### config.mk
export PLATFORM = asap7
export DESIGN_NAME = uart_rx_os
export DESIGN_NICKNAME = d
export VERILOG_FILES = /design/src/rtl/uart_rx_os.sv
export SDC_FILE = /design/constraint.sdc
export NUM_CORES = 1
export LEC_CHECK = 0
export ABC_AREA = 1
export BUFFER_PORTS_ARGS = -buffer_cell BUFx2_ASAP7_75t_R
export CAP_MARGIN = 30
export CORE_MARGIN = 1
export CORE_UTILIZATION = 25
export CORNER = TC
export DETAILED_ROUTE_END_ITERATION = 7
export PLACE_DENSITY_LB_ADDON = 0.08
export SLEW_MARGIN = 20
export SYNTH_ARGS = -nofsm -noshare
export SYNTH_HDL_FRONTEND = slang
export SYNTH_SLANG_ARGS = --single-unit
### constraint.sdc
# times in ps, capacitances in fF
create_clock -name clk -period 400 [get_ports clk]
set_clock_uncertainty 5 [all_clocks]
set_input_delay 60 -clock clk [delete_from_list [all_inputs] [get_ports clk]]
set_output_delay 60 -clock clk [all_outputs]
set_load 0.5 [all_outputs]
### src/rtl/uart_rx_os.sv
// Oversampling UART receiver: 2-flop synchronizer, N x tick generator, 3-sample majority vote,
// optional parity, 1 or 2 stop bits, with parity/framing/break flags qualifying each ready pulse.
module uart_rx_os #(
    parameter int unsigned CLK_FREQ      = 50000000,
    parameter int unsigned BAUDRATE      = 9600,
    parameter int unsigned OVERSAMPLE    = 16,
    parameter int unsigned DATA_WIDTH    = 8,
    parameter int unsigned PARITY        = 0,
    parameter int unsigned STOP_BIT_SIZE = 1
) (
    input  logic                  clk,
    input  logic                  reset,
    input  logic                  line,
    output logic [DATA_WIDTH-1:0] receive_data,
    output logic                  ready,
    output logic                  parity_err,
    output logic                  frame_err,
    output logic                  break_det,
    output logic                  busy
);
    localparam int unsigned DIV   = CLK_FREQ / (BAUDRATE * OVERSAMPLE);
    localparam int unsigned M     = OVERSAMPLE / 2;
    localparam int unsigned DIV_W = (DIV > 1) ? $clog2(DIV) : 1;
    localparam int unsigned S_W   = $clog2(OVERSAMPLE);
    localparam int unsigned B_W   = $clog2(DATA_WIDTH);

    typedef enum logic [2:0] {
        S_IDLE,
        S_START,
        S_DATA,
        S_PAR,
        S_STOP,
        S_WAIT
    } state_t;

    state_t                state;
    logic                  sync1;
    logic                  rx;
    logic                  rx_prev;
    logic [DIV_W-1:0]      tick_cnt;
    logic [S_W-1:0]        s;
    logic                  v0;
    logic                  v1;
    logic [DATA_WIDTH-1:0] shift;
    logic [B_W-1:0]        bit_cnt;
    logic                  stop_cnt;
    logic                  perr;
    logic                  ferr;
    logic                  tail_zero;

    logic tick;
    logic wrap;
    logic decide;
    logic fall;
    logic start;
    logic maj;
    logic exp_par;
    logic fe_now;
    logic last_stop;

    assign fall      = rx_prev & ~rx;
    assign start     = (state == S_IDLE) && fall;
    assign tick      = (tick_cnt == DIV_W'(DIV - 1));
    assign wrap      = tick && (s == S_W'(OVERSAMPLE - 1));
    assign decide    = tick && (s == S_W'(M + 1));
    assign maj       = (v0 & v1) | (v0 & rx) | (v1 & rx);
    assign exp_par   = (PARITY == 1) ? ^shift : ~^shift;
    assign fe_now    = ferr | ~maj;
    assign last_stop = (stop_cnt == 1'(STOP_BIT_SIZE - 1));

    // Synchronizer and edge flops idle high so reset release never looks like a start edge.
    always_ff @(posedge clk) begin
        if (reset) begin
            sync1   <= 1'b1;
            rx      <= 1'b1;
            rx_prev <= 1'b1;
        end else begin
            sync1   <= line;
            rx      <= sync1;
            rx_prev <= rx;
        end
    end

    // Tick divider and sample counter, both realigned to the detected start edge.
    always_ff @(posedge clk) begin
        if (reset || start) begin
            tick_cnt <= '0;
            s        <= '0;
        end else if (tick) begin
            tick_cnt <= '0;
            s        <= wrap ? '0 : s + 1'b1;
        end else begin
            tick_cnt <= tick_cnt + 1'b1;
        end
    end

    // Frame FSM; each bit is decided on the third vote tick, and the frame completes
    // at the last stop decision so the next start edge can be caught immediately.
    always_ff @(posedge clk) begin
        if (reset) begin
            state        <= S_IDLE;
            receive_data <= '0;
            ready        <= 1'b0;
            parity_err   <= 1'b0;
            frame_err    <= 1'b0;
            break_det    <= 1'b0;
            busy         <= 1'b0;
            v0           <= 1'b1;
            v1           <= 1'b1;
            shift        <= '0;
            bit_cnt      <= '0;
            stop_cnt     <= 1'b0;
            perr         <= 1'b0;
            ferr         <= 1'b0;
            tail_zero    <= 1'b0;
        end else begin
            ready      <= 1'b0;
            parity_err <= 1'b0;
            frame_err  <= 1'b0;
            break_det  <= 1'b0;

            if (tick && (s == S_W'(M - 1))) v0 <= rx;
            if (tick && (s == S_W'(M)))     v1 <= rx;

            case (state)
                S_IDLE: begin
                    if (fall) begin
                        state     <= S_START;
                        busy      <= 1'b1;
                        bit_cnt   <= '0;
                        stop_cnt  <= 1'b0;
                        perr      <= 1'b0;
                        ferr      <= 1'b0;
                        tail_zero <= 1'b1;
                    end
                end
                S_START: begin
                    if (decide && maj) begin
                        state <= S_IDLE;
                        busy  <= 1'b0;
                    end else if (wrap) begin
                        state <= S_DATA;
                    end
                end
                S_DATA: begin
                    if (decide) begin
                        shift   <= {maj, shift[DATA_WIDTH-1:1]};
                        bit_cnt <= bit_cnt + 1'b1;
                        if (bit_cnt == B_W'(DATA_WIDTH - 1)) begin
                            state <= (PARITY != 0) ? S_PAR : S_STOP;
                        end
                    end
                end
                S_PAR: begin
                    if (decide) begin
                        perr      <= (maj != exp_par);
                        tail_zero <= tail_zero & ~maj;
                        state     <= S_STOP;
                    end
                end
                S_STOP: begin
                    if (decide) begin
                        if (last_stop) begin
                            receive_data <= shift;
                            ready        <= 1'b1;
                            parity_err   <= (PARITY != 0) && perr;
                            frame_err    <= fe_now;
                            break_det    <= (shift == '0) && tail_zero && !maj;
                            state        <= fe_now ? S_WAIT : S_IDLE;
                            busy         <= fe_now;
                        end else begin
                            ferr      <= fe_now;
                            tail_zero <= tail_zero & ~maj;
                            stop_cnt  <= 1'b1;
                        end
                    end
                end
                S_WAIT: begin
                    if (rx) begin
                        state <= S_IDLE;
                        busy  <= 1'b0;
                    end
                end
                default: begin
                    state <= S_IDLE;
                    busy  <= 1'b0;
                end
            endcase
        end
    end
endmodule

==> flow_summary.json, run 1 <==
{
  "seq_power_share_pct": 44.9,
  "leakage_nw": 33.2,
  "vias": 1979,
  "syn_inst": 259,
  "cts_setup_buffers": 0,
  "crit_family": "simple AND/OR/NAND/NOR gates",
  "hold_violations": 0,
  "die_width_um": 13.5,
  "syn_nets": 262,
  "cts_tree": "built",
  "placed_cells": 355,
  "cts_buffer_depth": 2,
  "htree_levels": 2,
  "start_util_pct": 25.6,
  "fin_util_pct": 29.2,
  "crit_path_end_kind": "flip-flop",
  "dr_wl_m3_um": 271,
  "finalPower_mw": 0.337,
  "ff2ff_path_depth": 9,
  "max_slew_margin_pct": 59.1,
  "fillers": 624,
  "track_usage_pct": 4.17,
  "finalInstanceArea_um2": 37.9,
  "ir_worst_vdd_mv": 1.94,
  "drv_slew": 0,
  "p_int_mw": 0.226,
  "crit_chain": "AND2x4, NAND2x2, NOR2x2, NAND3x2, NOR2x2, NOR2x2, NOR2x2, AND2x4, NOR2x2",
  "vias_per_cell": 5.45,
  "pwr-share-clk_pct": 30.4,
  "core_um2": 130,
  "path_clk_slew_ps": 29,
  "max_freq_mhz": 3260,
  "cp_common_cell": "NOR2x2",
  "p_sw_mw": 0.111,
  "critPathLaunchType": "flip-flop",
  "cts_resized": 0,
  "min_path_type": "in2reg",
  "top_layer": "M5",
  "diodes": 0,
  "pin_count": 16,
  "combPwrFrac_pct": 24.7,
  "final_cell_mix": "46 x DFFHQNx1, 40 x INVx1, 24 x NAND2x1",
  "r2r_setup_slack_ps": 93,
  "min_period_ps": 307,
  "hold_ws_ps": 13.5,
  "cts_buffers": 5,
  "overflow": 0,
  "cp-startpoint": "tick_cnt[4]$_SDFF_PP0_",
  "ctsHoldBuffers": 0,
  "synth_area_leaders": "DFFHQNx1 40%, NAND2x1 6.3%, AOI21x1 6.0%",
  "stdcell_count": 363,
  "rows": 42,
  "grt_pass1_wl_um": 929,
  "fin_crit_sh_pct": 76.8,
  "clock_tree.root_cell": "BUFx4",
  "antenna_left": 0,
  "drt-initial-drc-count": 29,
  "areaGrowthSynthToFinish_pct": 14.0,
  "cp.depth": 9,
  "placed_area_um2": 36.5,
  "drcViolationCount": 0,
  "cp_slowest_cell": "DFFHQNx1",
  "worstPathMaxFanout": 10,
  "grt_pass1_vias": 1922,
  "rsz0062_at_grt": "no",
  "min-delay-start": "line",
  "finalSetupViolCount": 0,
  "async_reset_ff_share_pct": 0,
  "outcome": "complete, no violations",
  "fin_nets": 281,
  "reg2reg_to": "bit_cnt[1]$_SDFFE_PP0P_",
  "crit_end": "bit_cnt[1]$_SDFFE_PP0P_",
  "synth_cell_types": 29,
  "dp_slack_ps": 92.8,
  "finalSetupTns_ps": 0,
  "switching_share_pct": 32.9,
  "cp_num_buf_inv": 0,
  "critical_path.max_stage_delay_ps": 74,
  "final.setup.worst_slack_ps": 93.0,
  "place_congestion": 0.508,
  "ys_ff_latch": 46,
  "yosysTopAreaCell": "DFFHQNx1",
  "yosysTopAreaCellShare_pct": 40.4,
  "drt-m2-wl_um": 237,
  "synth-seq-area-share_pct": 40.4,
  "required_ps": 443,
  "first_pass_iters": 2,
  "arrival_ps": 350,
  "drive_gt1_share_pct": 26.2,
  "syn_area_um2": 33.2,
  "wl_m4_um": 27,
  "wl_per_cell_um": 1.52,
  "worst_r2r_startpoint": "tick_cnt[4]$_SDFF_PP0_",
  "crit_type": "reg2reg",
  "routed_wl_um": 551,
  "drv_cap": 0,
  "port_buffers": 14,
  "die_h_um": 13.5,
  "hpwl_um": 429,
  "yosysWarnings": 1,
  "cts_sinks": 46,
  "powerDensity_mw_per_mm2": 8890,
  "avgSynthCellArea_um2": 0.128,
  "synthFlopType": "DFFHQNx1",
  "worstMarginPinSlew_ps": 131,
  "grt_max_degree": 18,
  "final_common_cell": "DFFHQNx1",
  "dieArea_um2": 183,
  "clk_latency_ps": 60
}
-- synthesized netlist by cell type, types with 3 or more instances --
cell type and n:
DFFHQNx1 46, INVx1 40, NAND2x1 24, AND3x1 17, AOI21x1 17, NOR2x1 17
AO21x1 16, OAI21x1 14, OA211x2 9, NOR2x2 8, AND2x2 7, OA21x2 7
INVx2 5, AND4x1 4, NAND3x1 4, BUFx2 3, NOR3x1 3
-- layout make-up --
cell class,count,area [um^2],share of cell area [%]
inverter,49,2.39,6.31
tap,84,2.45,6.47
tie,1,0.0437,0.116
clock buffer,6,0.948,2.50
timing repair buffer,16,1.20,3.16
sequential,46,13.4,35.4
clock inverter,2,0.423,1.12
multi-input combinational,159,17.0,44.9
-- sequential cells by signal (all words and copies together) (netlist names) --
signal / cells
ready: 1
state: 3
break_det: 1
s: 4
rx: 1
shift: 8
v0: 1
frame_err: 1
tail_zero: 1
busy: 1
v1: 1
tick_cnt: 9
ferr: 1
receive_data: 8
bit_cnt: 3
rx_prev: 1
sync1: 1
-- cell families after synthesis --
logic type	Yosys count	synth area share, %
other cells	1	0.132
compound gates	63	20.4
flops	46	40.4
xor+xnor	2	0.966
buf+inv	53	8.30
fa+ha+maj	1	0.395
simple gates	93	29.4
-- worst min path at each step --
stage	end	slack (ps)	cells after the start
2_1_floorplan	rx$_SDFF_PP1_	41	1
3_3_place_gp	rx$_SDFF_PP1_	41	1
3_5_place_dp	rx$_SDFF_PP1_	42	1
4_1_cts	sync1$_SDFF_PP1_	11	2
5_1_grt	sync1$_SDFF_PP1_	8	2
6_report	sync1$_SDFF_PP1_	14	2
-- layer usage --
layer  vias up  track usage [%]
M1         868                -
M2        1058             8.98
M3          38             8.13
M4          15             1.90
M5           0             1.39
M6           0                0
M7           -                0
-- power by group through the flow --
stage | Clock [mW] | Sequential (mW) | Combinational [mW]
detailed placement | 0 | 0.157 | 0.0841
global placement | 0 | 0.157 | 0.0849
global route | 0.111 | 0.152 | 0.0881
floorplan | 0 | 0.156 | 0.0749
finish | 0.102 | 0.151 | 0.0831
CTS | 0.106 | 0.151 | 0.0843
No activity file was read; power rests on OpenSTA's default activity.
==> run 2, diff against run 1 <==
==> constraint.sdc (replaced) <==
# times in ps, capacitances in fF
create_clock -name clk -period 270 [get_ports clk]
set_clock_uncertainty 5 [all_clocks]
set_input_delay 40.5 -clock clk [delete_from_list [all_inputs] [get_ports clk]]
set_output_delay 40.5 -clock clk [all_outputs]
set_load 0.5 [all_outputs]
==> run 2 against run 1 <==
Effect of this change:
- critical path depth down 2
- non-clock buffer count up 30
- count of clock-buffer cells in the layout up 1
- clock power up 83%
- global-route usage up 0.14 points
- first-iteration DRC count down 3.4%
- combinational power up 62%
- core utilization up 2.4 points
- maximum frequency up 18%
- setup slack worse by 84 ps
- worst hold slack worse by 2.8 ps
- via count up 10%
- largest power group unchanged
==> flow_summary.json, run 2 (synthesis gave the netlist of run 1 again) <==
{
  "start_util_pct": 25.6,
  "rsz0062_at_grt": "yes",
  "cts_buffers": 5,
  "final_cell_mix": "46 x DFFHQNx1, 38 x INVx1, 28 x BUFx3",
  "max_slew_margin_pct": 76.5,
  "finalSetupViolCount": 0,
  "powerDensity_mw_per_mm2": 13300,
  "crit_type": "reg2reg",
  "seq_power_share_pct": 40.9,
  "cts_buffer_depth": 2,
  "leakage_nw": 39.6,
  "worst_r2r_startpoint": "tick_cnt[3]$_SDFF_PP0_",
  "worstMarginPinSlew_ps": 75.3,
  "combPwrFrac_pct": 24.7,
  "grt_pass1_vias": 2059,
  "ir_worst_vdd_mv": 3.50,
  "cp_num_buf_inv": 1,
  "wl_per_cell_um": 1.55,
  "max_freq_mhz": 3830,
  "switching_share_pct": 30.9,
  "crit_chain": "BUFx3, OR4x1, NOR2x1, AND3x2, NAND2x1, XOR2x2, NOR2x1",
  "clock_tree.root_cell": "BUFx4",
  "drive_gt1_share_pct": 34.2,
  "p_sw_mw": 0.168,
  "cp-startpoint": "tick_cnt[3]$_SDFF_PP0_",
  "drcViolationCount": 0,
  "track_usage_pct": 4.31,
  "min-delay-start": "line",
  "min_path_type": "in2reg",
  "required_ps": 316,
  "cts_tree": "built",
  "path_clk_slew_ps": 29,
  "port_buffers": 14,
  "htree_levels": 2,
  "critical_path.max_stage_delay_ps": 66,
  "routed_wl_um": 610,
  "regMostFlops": "tick_cnt",
  "pwr-share-clk_pct": 34.3,
  "final_common_cell": "DFFHQNx1",
  "antenna_left": 0,
  "clk_latency_ps": 60,
  "fin_crit_sh_pct": 96.7,
  "dp_slack_ps": -1.63,
  "final.setup.worst_slack_ps": 8.86,
  "grt_pass1_wl_um": 968,
  "hold_violations": 0,
  "overflow": 0,
  "hpwl_um": 463,
  "fin_nets": 312,
  "cts_sinks": 46,
  "place_congestion": 0.514,
  "cp_common_cell": "NOR2x1",
  "drt-initial-drc-count": 28,
  "reg_top3": "tick_cnt: 9 flops, receive_data: 8 flops, shift: 8 flops",
  "first_pass_iters": 3,
  "dieArea_um2": 183,
  "vias_per_cell": 5.53,
  "cp_slowest_cell": "DFFHQNx1",
  "pin_count": 16,
  "vias": 2177,
  "die_h_um": 13.5,
  "p_int_mw": 0.377,
  "largest_reg_flops": 9,
  "outcome": "complete, no violations",
  "worstPathMaxFanout": 3,
  "core_um2": 130,
  "die_width_um": 13.5,
  "min_period_ps": 261,
  "finalSetupTns_ps": 0,
  "rows": 42,
  "critPathLaunchType": "flip-flop",
  "drv_slew": 0,
  "drv_cap": 0,
  "diodes": 0,
  "arrival_ps": 307,
  "crit_family": "simple AND/OR/NAND/NOR gates",
  "crit_path_end_kind": "flip-flop",
  "grt_max_degree": 18,
  "areaGrowthSynthToFinish_pct": 23.5
}
run 2: final cells by class:
class	count	area (um^2)
repair buffers	46	3.88
tie cells	1	0.0437
clock buffers	7	1.39
clock inverters	1	0.321
inverters	49	2.42
flip-flops and latches	46	13.4
multi-input cells	160	17.1
fillers	610	88.8
well taps	84	2.45
run 2: power groups by stage:
| stage | Clock [mW] | Combinational [mW] | Sequential [mW] |
|---|---|---|---|
| 2_1_floorplan | 0 | 0.111 | 0.232 |
| 3_3_place_gp | 0 | 0.136 | 0.232 |
| 3_5_place_dp | 0 | 0.135 | 0.232 |
| 4_1_cts | 0.193 | 0.137 | 0.223 |
| 5_1_grt | 0.197 | 0.143 | 0.224 |
| 6_report | 0.187 | 0.135 | 0.223 |
run 2: layer usage:
| layer | GRT usage, % | vias to the layer above | wire length (um) |
|---|---|---|---|
| M7 | 0 | - | 0 |
| M6 | 0 | 0 | 0 |
| M5 | 1.29 | 0 | 15 |
| M4 | 1.83 | 13 | 30 |
| M3 | 8.31 | 53 | 292 |
| M2 | 9.63 | 1180 | 271 |
| M1 | - | 931 | - |
run 2: worst register-to-register path, stage delays in order, from the launching register on:
cell and delay [ps]:
DFFHQNx1 66, BUFx3 28, OR4x1 47, NOR2x1 20
AND3x2 35, NAND2x1 14, XOR2x2 29, NOR2x1 10
run 2: through the flow:
step	area, um^2	power [mW]	util (%)	instances	hold WS, ps
after floorplan	33.2	0.343	-	259	40.7
after global placement	38.3	0.368	29.5	375	41.5
after detailed placement	38.3	0.367	29.5	375	41.7
after CTS	40.5	0.553	31.2	389	8.27
after global routing	41.0	0.564	31.6	394	6.35
final	41.0	0.545	31.6	394	10.7
run 2: timing repair:
item                       4_1_cts  5_1_grt
setup endpoints to repair        3       24
setup buffers                    4        4
gates cloned                     0        1
hold endpoints to repair         2        0
pin swaps                        6       11
gates resized for setup          1        3
hold buffers                     2        0
run 2: worst paths after layout:
check                                              end  slack [ps]  cells past startpoint
worst max-delay path            tick_cnt[8]$_SDFF_PP0_           9                      7
worst min-delay path                  sync1$_SDFF_PP1_          11                      3
worst max register to register  tick_cnt[8]$_SDFF_PP0_           9                      7
worst min register to register           rx$_SDFF_PP1_          41                      1
